## src/rtl/id_seg_if.sv

```systemverilog
// rtl/id_seg_if.sv - ID/EX pipeline register bundle produced by id_seg
//
// Purpose: carries the registered decode results from the ID stage to EX.
// Signals:
//   id_valid      instruction present (0 = bubble, all controls 0)
//   id_pc         PC of the decoded instruction
//   id_op/funct   opcode ir[31:26] / function ir[5:0]
//   id_rs/rt      source register fields
//   id_rd         destination register (0 when nothing is written)
//   id_imm        formed immediate (sext/zext/lui/pc+4)
//   id_rs_val/rt_val  register file read values
//   id_reg_write/mem_read/mem_write  control bits
// Modports: master (ID stage, drives), slave (EX stage, consumes).
interface id_seg_if;
  logic        id_valid;
  logic [31:0] id_pc;
  logic [5:0]  id_op;
  logic [5:0]  id_funct;
  logic [4:0]  id_rs;
  logic [4:0]  id_rt;
  logic [4:0]  id_rd;
  logic [31:0] id_imm;
  logic [31:0] id_rs_val;
  logic [31:0] id_rt_val;
  logic        id_reg_write;
  logic        id_mem_read;
  logic        id_mem_write;

  modport master (
    output id_valid, id_pc, id_op, id_funct, id_rs, id_rt, id_rd, id_imm,
           id_rs_val, id_rt_val, id_reg_write, id_mem_read, id_mem_write
  );

  modport slave (
    input id_valid, id_pc, id_op, id_funct, id_rs, id_rt, id_rd, id_imm,
          id_rs_val, id_rt_val, id_reg_write, id_mem_read, id_mem_write
  );
endinterface

```

## src/rtl/id_seg.sv

```systemverilog
// rtl/id_seg.sv - MIPS-style instruction decode stage with IF/ID, regfile, hazards and branch resolve
//
// Purpose: holds the IF/ID register and the 32x32 register file, decodes the
// instruction, detects load-use / branch / writeback hazards, resolves
// branches and jumps in ID and registers the results into ID/EX.
// Ports:
//   clk, rst               clock; asynchronous active-high reset
//   ir_in, pc_in           fetched instruction and its PC
//   stall                  hold fetch PC and IF/ID (combinational)
//   cond, cond_npc         redirect fetch and its target (combinational)
//   wb_we, wb_rd, wb_data  register file write port
//   ex_mem_read, ex_reg_write, ex_rd, mem_mem_read, mem_rd  hazard inputs
//   idex                   ID/EX outputs (id_seg_if.master)
// Configuration: define REGFILE_BYPASS_EN to forward wb_data to same-cycle
// reads; otherwise a read matching the writeback register stalls one cycle.
module id_seg (
  input  logic        clk,
  input  logic        rst,
  input  logic [31:0] ir_in,
  input  logic [31:0] pc_in,
  output logic        stall,
  output logic        cond,
  output logic [31:0] cond_npc,
  input  logic        wb_we,
  input  logic [4:0]  wb_rd,
  input  logic [31:0] wb_data,
  input  logic        ex_mem_read,
  input  logic        ex_reg_write,
  input  logic [4:0]  ex_rd,
  input  logic        mem_mem_read,
  input  logic [4:0]  mem_rd,
  id_seg_if.master    idex
);

  localparam logic [31:0] BUBBLE  = 32'hFFFF_FFFF;
  localparam logic [5:0]  OP_R    = 6'b000000;
  localparam logic [5:0]  OP_J    = 6'b000010;
  localparam logic [5:0]  OP_JAL  = 6'b000011;
  localparam logic [5:0]  OP_BEQ  = 6'b000100;
  localparam logic [5:0]  OP_BNE  = 6'b000101;
  localparam logic [5:0]  OP_ADDI = 6'b001000;
  localparam logic [5:0]  OP_ANDI = 6'b001100;
  localparam logic [5:0]  OP_ORI  = 6'b001101;
  localparam logic [5:0]  OP_LUI  = 6'b001111;
  localparam logic [5:0]  OP_LW   = 6'b100011;
  localparam logic [5:0]  OP_SW   = 6'b101011;

  typedef struct packed {
    logic        valid;
    logic [31:0] pc;
    logic [5:0]  op;
    logic [5:0]  funct;
    logic [4:0]  rs;
    logic [4:0]  rt;
    logic [4:0]  rd;
    logic [31:0] imm;
    logic [31:0] rs_val;
    logic [31:0] rt_val;
    logic        reg_write;
    logic        mem_read;
    logic        mem_write;
  } idex_t;

  logic [31:0] if_ir, if_pc;
  logic [31:0] rf [32];
  idex_t       idex_d, idex_q;

  logic [5:0]  op;
  logic [4:0]  rs, rt;
  logic [31:0] sext_imm, pc4;
  logic        bubble;
  assign op       = if_ir[31:26];
  assign rs       = if_ir[25:21];
  assign rt       = if_ir[20:16];
  assign sext_imm = {{16{if_ir[15]}}, if_ir[15:0]};
  assign pc4      = if_pc + 32'd4;
  assign bubble   = (if_ir == BUBBLE);

  // IF/ID: stall wins over redirect, redirect squashes the fetched slot.
  always_ff @(posedge clk or posedge rst) begin
    if (rst) begin
      if_ir <= BUBBLE;
      if_pc <= '0;
    end else if (!stall) begin
      if_ir <= cond ? BUBBLE : ir_in;
      if_pc <= pc_in;
    end
  end

  always_ff @(posedge clk or posedge rst) begin
    if (rst) begin
      for (int i = 0; i < 32; i++) rf[i] <= '0;
    end else if (wb_we && wb_rd != 5'd0) begin
      rf[wb_rd] <= wb_data;
    end
  end

  // Register reads; r0 is never written so it always reads 0.
  logic [31:0] rs_val, rt_val;
  logic        wb_hz;
  logic        uses_rs, uses_rt;
`ifdef REGFILE_BYPASS_EN
  always_comb begin
    rs_val = rf[rs];
    rt_val = rf[rt];
    if (wb_we && wb_rd != 5'd0 && wb_rd == rs) rs_val = wb_data;
    if (wb_we && wb_rd != 5'd0 && wb_rd == rt) rt_val = wb_data;
  end
  assign wb_hz = 1'b0;
`else
  assign rs_val = rf[rs];
  assign rt_val = rf[rt];
  // Old value would be read; wait one cycle for the write to land.
  assign wb_hz = wb_we && wb_rd != 5'd0 &&
                 ((uses_rs && wb_rd == rs) || (uses_rt && wb_rd == rt));
`endif

  logic [4:0]  d_rd;
  logic [31:0] d_imm;
  logic        d_rw, d_mr, d_mw, is_br, is_jmp;
  always_comb begin
    d_rd    = '0;
    d_imm   = '0;
    d_rw    = 1'b0;
    d_mr    = 1'b0;
    d_mw    = 1'b0;
    uses_rs = 1'b0;
    uses_rt = 1'b0;
    is_br   = 1'b0;
    is_jmp  = 1'b0;
    case (op)
      OP_R:    begin d_rd = if_ir[15:11]; d_rw = 1'b1; uses_rs = 1'b1; uses_rt = 1'b1; end
      OP_ADDI: begin d_rd = rt; d_rw = 1'b1; d_imm = sext_imm; uses_rs = 1'b1; end
      OP_ANDI,
      OP_ORI:  begin d_rd = rt; d_rw = 1'b1; d_imm = {16'h0, if_ir[15:0]}; uses_rs = 1'b1; end
      OP_LUI:  begin d_rd = rt; d_rw = 1'b1; d_imm = {if_ir[15:0], 16'h0}; end
      OP_LW:   begin d_rd = rt; d_rw = 1'b1; d_mr = 1'b1; d_imm = sext_imm; uses_rs = 1'b1; end
      OP_SW:   begin d_mw = 1'b1; d_imm = sext_imm; uses_rs = 1'b1; uses_rt = 1'b1; end
      OP_BEQ,
      OP_BNE:  begin d_imm = sext_imm; uses_rs = 1'b1; uses_rt = 1'b1; is_br = 1'b1; end
      OP_J:    is_jmp = 1'b1;
      OP_JAL:  begin is_jmp = 1'b1; d_rd = 5'd31; d_rw = 1'b1; d_imm = pc4; end
      default: ;
    endcase
  end

  // Branches compare in ID, so they also wait on any in-flight producer.
  logic load_use, br_hz, taken;
  assign load_use = ex_mem_read && ex_rd != 5'd0 &&
                    ((uses_rs && ex_rd == rs) || (uses_rt && ex_rd == rt));
  assign br_hz    = is_br &&
                    ((ex_reg_write && ex_rd != 5'd0 && (ex_rd == rs || ex_rd == rt)) ||
                     (mem_mem_read && mem_rd != 5'd0 && (mem_rd == rs || mem_rd == rt)));
  assign taken    = is_jmp || (op == OP_BEQ && rs_val == rt_val) ||
                    (op == OP_BNE && rs_val != rt_val);

  assign stall    = !bubble && (load_use || br_hz || wb_hz);
  assign cond     = !bubble && !stall && taken;
  assign cond_npc = !cond  ? 32'h0 :
                    is_jmp ? {pc4[31:28], if_ir[25:0], 2'b00} :
                             pc4 + {sext_imm[29:0], 2'b00};

  always_comb begin
    idex_d = '0;
    if (!bubble && !stall) begin
      idex_d.valid     = 1'b1;
      idex_d.pc        = if_pc;
      idex_d.op        = op;
      idex_d.funct     = if_ir[5:0];
      idex_d.rs        = rs;
      idex_d.rt        = rt;
      idex_d.rd        = d_rd;
      idex_d.imm       = d_imm;
      idex_d.rs_val    = rs_val;
      idex_d.rt_val    = rt_val;
      idex_d.reg_write = d_rw;
      idex_d.mem_read  = d_mr;
      idex_d.mem_write = d_mw;
    end
  end

  always_ff @(posedge clk or posedge rst) begin
    if (rst) idex_q <= '0;
    else     idex_q <= idex_d;
  end

  assign idex.id_valid     = idex_q.valid;
  assign idex.id_pc        = idex_q.pc;
  assign idex.id_op        = idex_q.op;
  assign idex.id_funct     = idex_q.funct;
  assign idex.id_rs        = idex_q.rs;
  assign idex.id_rt        = idex_q.rt;
  assign idex.id_rd        = idex_q.rd;
  assign idex.id_imm       = idex_q.imm;
  assign idex.id_rs_val    = idex_q.rs_val;
  assign idex.id_rt_val    = idex_q.rt_val;
  assign idex.id_reg_write = idex_q.reg_write;
  assign idex.id_mem_read  = idex_q.mem_read;
  assign idex.id_mem_write = idex_q.mem_write;

endmodule

```

## src/flat_wrapper.sv

```systemverilog
// flat-port wrapper written by rule: the top's interface ports become plain ports
module id_seg_flat 
  (clk, rst, ir_in, pc_in, stall, cond, cond_npc, wb_we, wb_rd, wb_data, ex_mem_read, ex_reg_write, ex_rd, mem_mem_read, mem_rd, idex_id_valid, idex_id_pc, idex_id_op, idex_id_funct, idex_id_rs, idex_id_rt, idex_id_rd, idex_id_imm, idex_id_rs_val, idex_id_rt_val, idex_id_reg_write, idex_id_mem_read, idex_id_mem_write);
  id_seg_if idex_i ();
  input  logic clk;
  input  logic rst;
  input  logic [31:0] ir_in;
  input  logic [31:0] pc_in;
  output logic stall;
  output logic cond;
  output logic [31:0] cond_npc;
  input  logic wb_we;
  input  logic [4:0] wb_rd;
  input  logic [31:0] wb_data;
  input  logic ex_mem_read;
  input  logic ex_reg_write;
  input  logic [4:0] ex_rd;
  input  logic mem_mem_read;
  input  logic [4:0] mem_rd;
  output wire logic [$bits(idex_i.id_valid)-1:0] idex_id_valid;
  output wire logic [$bits(idex_i.id_pc)-1:0] idex_id_pc;
  output wire logic [$bits(idex_i.id_op)-1:0] idex_id_op;
  output wire logic [$bits(idex_i.id_funct)-1:0] idex_id_funct;
  output wire logic [$bits(idex_i.id_rs)-1:0] idex_id_rs;
  output wire logic [$bits(idex_i.id_rt)-1:0] idex_id_rt;
  output wire logic [$bits(idex_i.id_rd)-1:0] idex_id_rd;
  output wire logic [$bits(idex_i.id_imm)-1:0] idex_id_imm;
  output wire logic [$bits(idex_i.id_rs_val)-1:0] idex_id_rs_val;
  output wire logic [$bits(idex_i.id_rt_val)-1:0] idex_id_rt_val;
  output wire logic [$bits(idex_i.id_reg_write)-1:0] idex_id_reg_write;
  output wire logic [$bits(idex_i.id_mem_read)-1:0] idex_id_mem_read;
  output wire logic [$bits(idex_i.id_mem_write)-1:0] idex_id_mem_write;
  assign idex_id_valid = idex_i.id_valid;
  assign idex_id_pc = idex_i.id_pc;
  assign idex_id_op = idex_i.id_op;
  assign idex_id_funct = idex_i.id_funct;
  assign idex_id_rs = idex_i.id_rs;
  assign idex_id_rt = idex_i.id_rt;
  assign idex_id_rd = idex_i.id_rd;
  assign idex_id_imm = idex_i.id_imm;
  assign idex_id_rs_val = idex_i.id_rs_val;
  assign idex_id_rt_val = idex_i.id_rt_val;
  assign idex_id_reg_write = idex_i.id_reg_write;
  assign idex_id_mem_read = idex_i.id_mem_read;
  assign idex_id_mem_write = idex_i.id_mem_write;
  id_seg u_core (.clk(clk), .rst(rst), .ir_in(ir_in), .pc_in(pc_in), .stall(stall), .cond(cond), .cond_npc(cond_npc), .wb_we(wb_we), .wb_rd(wb_rd), .wb_data(wb_data), .ex_mem_read(ex_mem_read), .ex_reg_write(ex_reg_write), .ex_rd(ex_rd), .mem_mem_read(mem_mem_read), .mem_rd(mem_rd), .idex(idex_i));
endmodule
```

## config.mk

```make
export PLATFORM = asap7
export DESIGN_NAME = id_seg_flat
export DESIGN_NICKNAME = d
export VERILOG_FILES = /design/src/rtl/id_seg_if.sv /design/src/rtl/id_seg.sv /design/src/flat_wrapper.sv
export SDC_FILE = /design/constraint.sdc
export NUM_CORES = 2
export LEC_CHECK = 0
export BUFFER_PORTS_ARGS = -buffer_cell BUFx2_ASAP7_75t_R
export CAP_MARGIN = 20
export CORE_MARGIN = 2.5
export CORE_UTILIZATION = 55
export CORNER = TC
export CTS_CLUSTER_DIAMETER = 10
export DETAILED_ROUTE_END_ITERATION = 16
export PLACE_DENSITY_LB_ADDON = 0.12
export SYNTH_ARGS = -nofsm -noshare
export SYNTH_HDL_FRONTEND = slang
export SYNTH_SLANG_ARGS = --single-unit
```

## constraint.sdc

```tcl
# times in ps, capacitances in fF
create_clock -name clk -period 8050 [get_ports clk]
set_input_delay 805 -clock clk [delete_from_list [all_inputs] [get_ports clk]]
set_output_delay 805 -clock clk [all_outputs]
set_load 2 [all_outputs]
```

==> metrics.cfg <==
[sta]
whs_ps=70.40
final-hold-violation-count=0
tightest_slew_ps=355.9
fin_skew_ps=13.83
tns_ps=0
setup_viol=0
rsz0062_at_grt=false
post-route-min-period_ps=2285
fmax_ghz=0.4377
setup_ws_ps=5765
relSlewSlack_pct=-11.23
slew_violations=42
fin_crit_sh_pct=28.38

[die]
die_h_um=50.48
start_util_pct=55.55
rows=167
core_sq_um=2048
die_x_um=50.48
dieArea_sq_um=2548
ioPinCount=310

[global_routing]
grt_max_degree=153
grt_use_total_pct=16.55
grt_pass1_wl_um=51080
globalRouteOverflowTotal=0
grt_pass1_vias=74913

[run]
drv_cap=0

[placed_design]
routabilityCongestion=0.6344
dp_slack_ps=5779
io_buffers=309
hpwl_um=21220
dpl_cell_area_sq_um=1176

[clock_network]
cts.htree.levels=3
clkLatencyLatePin_ps=103
numCtsBuffers=75
post_cts_resized=0
root_buffer=BUFx16f
cts_tree=done
postCtsSetupRepairBufs=0
clk_transition_reported_paths_ps=17
clk_path_buf_depth=3
holdBufCountCts=0
cts.sinks=1215

[routing]
dr_total_vias=90243
drt_first_pass_iters=4
drc=0
drtIter0Drc=2707
wire_per_inst_um=3.705
via_per_inst=9.139
route.antenna.remaining_nets=0
wl_um=36590

[cells_and_area]
nNetsFinal=9517
final_cell_mix=NAND2x1 (1455), OA21x2 (1219), DFFASRHQNx1 (1215), TIEHIx1 (1215), AO21x1 (739)
syn2layout_area_growth_pct=7.320
final_common_cell=NAND2x1
final_area_sq_um=1221
drive_above_1_share_pct=34.85
antennaDiodeCount=0

[synth]
synth_ff_type=DFFASRHQNx1
syn_area_sq_um=1137
synth_area_per_cell_sq_um=0.1338
seq_area_frac_synth_pct=40.49
synth_comb_area_leader=compound AO/OA/AOI/OAI gates
ys_warn_count=1
synth-seq-cells=1215
synth-compound-area-share_pct=29.71
synth_xor_area_share_pct=1.723
async_reset_ff_share_pct=100.0
synth_cells=8500
synth-simple-area-share_pct=19.57
synth_cell_type_count=48
synthAdderAreaFrac_pct=0.05896

[worst_setup_path]
worstSetupPathType=in -> out
critPathMaxStageDelay_ps=76
worstPathMaxFanout=47
crit_path_start_kind=input pin
critical_path.top_delay_family=simple AND/OR/NAND/NOR gates
critical_path.slowest_cell=INVx3
crit_chain=BUFx2 -> XOR2x2 -> AND5x1 -> OR2x2 -> AO22x1 -> AO32x1 -> AO21x2 -> OR2x2 -> INVx3 -> AND5x1 -> OR3x1 -> BUFx3 -> OA211x2 -> BUFx2
critPathBufInv=4
cp-end-kind=primary output
required_ps=7245
crit_arrival_ps=1480

[power_and_ir_drop]
ir_worst_vdd_uv=216.3
leakagePower_uw=0.8555
power_density_nw_per_um2=496.5

[status]
failed_checks=slew limit
status=finished with violations

[min_path]
hold_class=reg -> reg

[area by class of cell]
| cell class | count | area [sq um] |
|---|---|---|
| clock inverter | 19 | 3.266 |
| inverter | 705 | 31.30 |
| tie | 1215 | 53.14 |
| timing repair buffer | 459 | 40.20 |
| multi-input combinational | 5727 | 580.9 |
| tap | 418 | 12.19 |
| clock buffer | 117 | 39.21 |
| sequential | 1215 | 460.6 |
| fill | 10851 | 827.0 |
[where the power goes]
group          leakage (uW)  switching [uW]  internal (uW)
clock network        0.0653            69.8            109
registers             0.227            28.5            204
logic                 0.563            90.3            103
[worst min-delay path, cell delays in order, from the launching register on]
cell         delay (ps)
DFFASRHQNx1          58
NAND2x1              11
OA21x2               16
[synthesized netlist by cell type (81+ instances only)]
cell type    number  area (sq um)
INVx1           700         30.62
OR2x2           173         15.13
BUFx3           104         9.098
AO221x1          89         12.98
AO21x1          740         64.74
NAND2x1        1455         127.3
AND3x1           94         8.223
AOI211x1        104         18.20
OA21x2         1219         124.4
OA211x2         677         78.97
AND2x2          379         33.15
XNOR2x2          84         13.47
OR3x1           242         21.17
AOI21x1          81         9.448
DFFASRHQNx1    1215         460.6
BUFx2           725         52.85
[through the flow]
| step | instances | power, uW | util, % |
|---|---|---|---|
| after floorplan | 9714 | 412.7 | - |
| after global placement | 9734 | 424.0 | 57.43 |
| after detailed placement | 9734 | 425.8 | 57.43 |
| after CTS | 9870 | 601.8 | 59.51 |
| after global routing | 9875 | 619.4 | 59.62 |
| final | 9875 | 606.2 | 59.62 |
[sequential cells by signal (all words and copies together) (netlist names)]
signal                    cells
u_core.idex.id_imm           32
u_core.idex.id_valid          1
u_core.rf                   992
u_core.idex.id_reg_write      1
u_core.if_ir                 32
u_core.idex.id_mem_write      1
u_core.idex.id_mem_read       1
u_core.if_pc                 32
u_core.idex.id_funct          6
u_core.idex.id_rt             5
u_core.idex.id_rs_val        32
u_core.idex.id_rd             5
u_core.idex.id_rt_val        32
u_core.idex.id_pc            32
u_core.idex.id_rs             5
u_core.idex.id_op             6
[layer usage]
metal	track usage (%)	wire, um
M2	39.05	11490
M3	32.43	17010
M4	6.669	7002
M5	2.984	1000
M6	0.01925	36
M7	0.1620	39
[path summary, 6_finish.rpt]
kind                                       start              end  slack, ps  cells past startpoint
worst max-delay path                    wb_rd[2]      cond_npc[4]       5765                     14
min in group asynchronous                    rst   u_core.rf[320]        716                      2
max in group asynchronous                    rst   u_core.rf[701]       6773                      6
worst min register to register    u_core.rf[406]   u_core.rf[406]         70                      2
worst min-delay path              u_core.rf[406]   u_core.rf[406]         70                      2
worst max register to register  u_core.if_ir[16]  u_core.if_ir[9]       6920                     16
[cells by family (layout without fill, tap and decap cells)]
group,after synthesis,in the layout
adders and majority gates,4,4
AOI/OAI and AO/OA,3097,3097
xor gates and xnor gates,122,122
DFF,1215,1215
other,1,1215
and+or+nand+nor,2504,2504
buffers and inverters,1557,1300
Note: power is estimated with default switching activity, not from simulation.
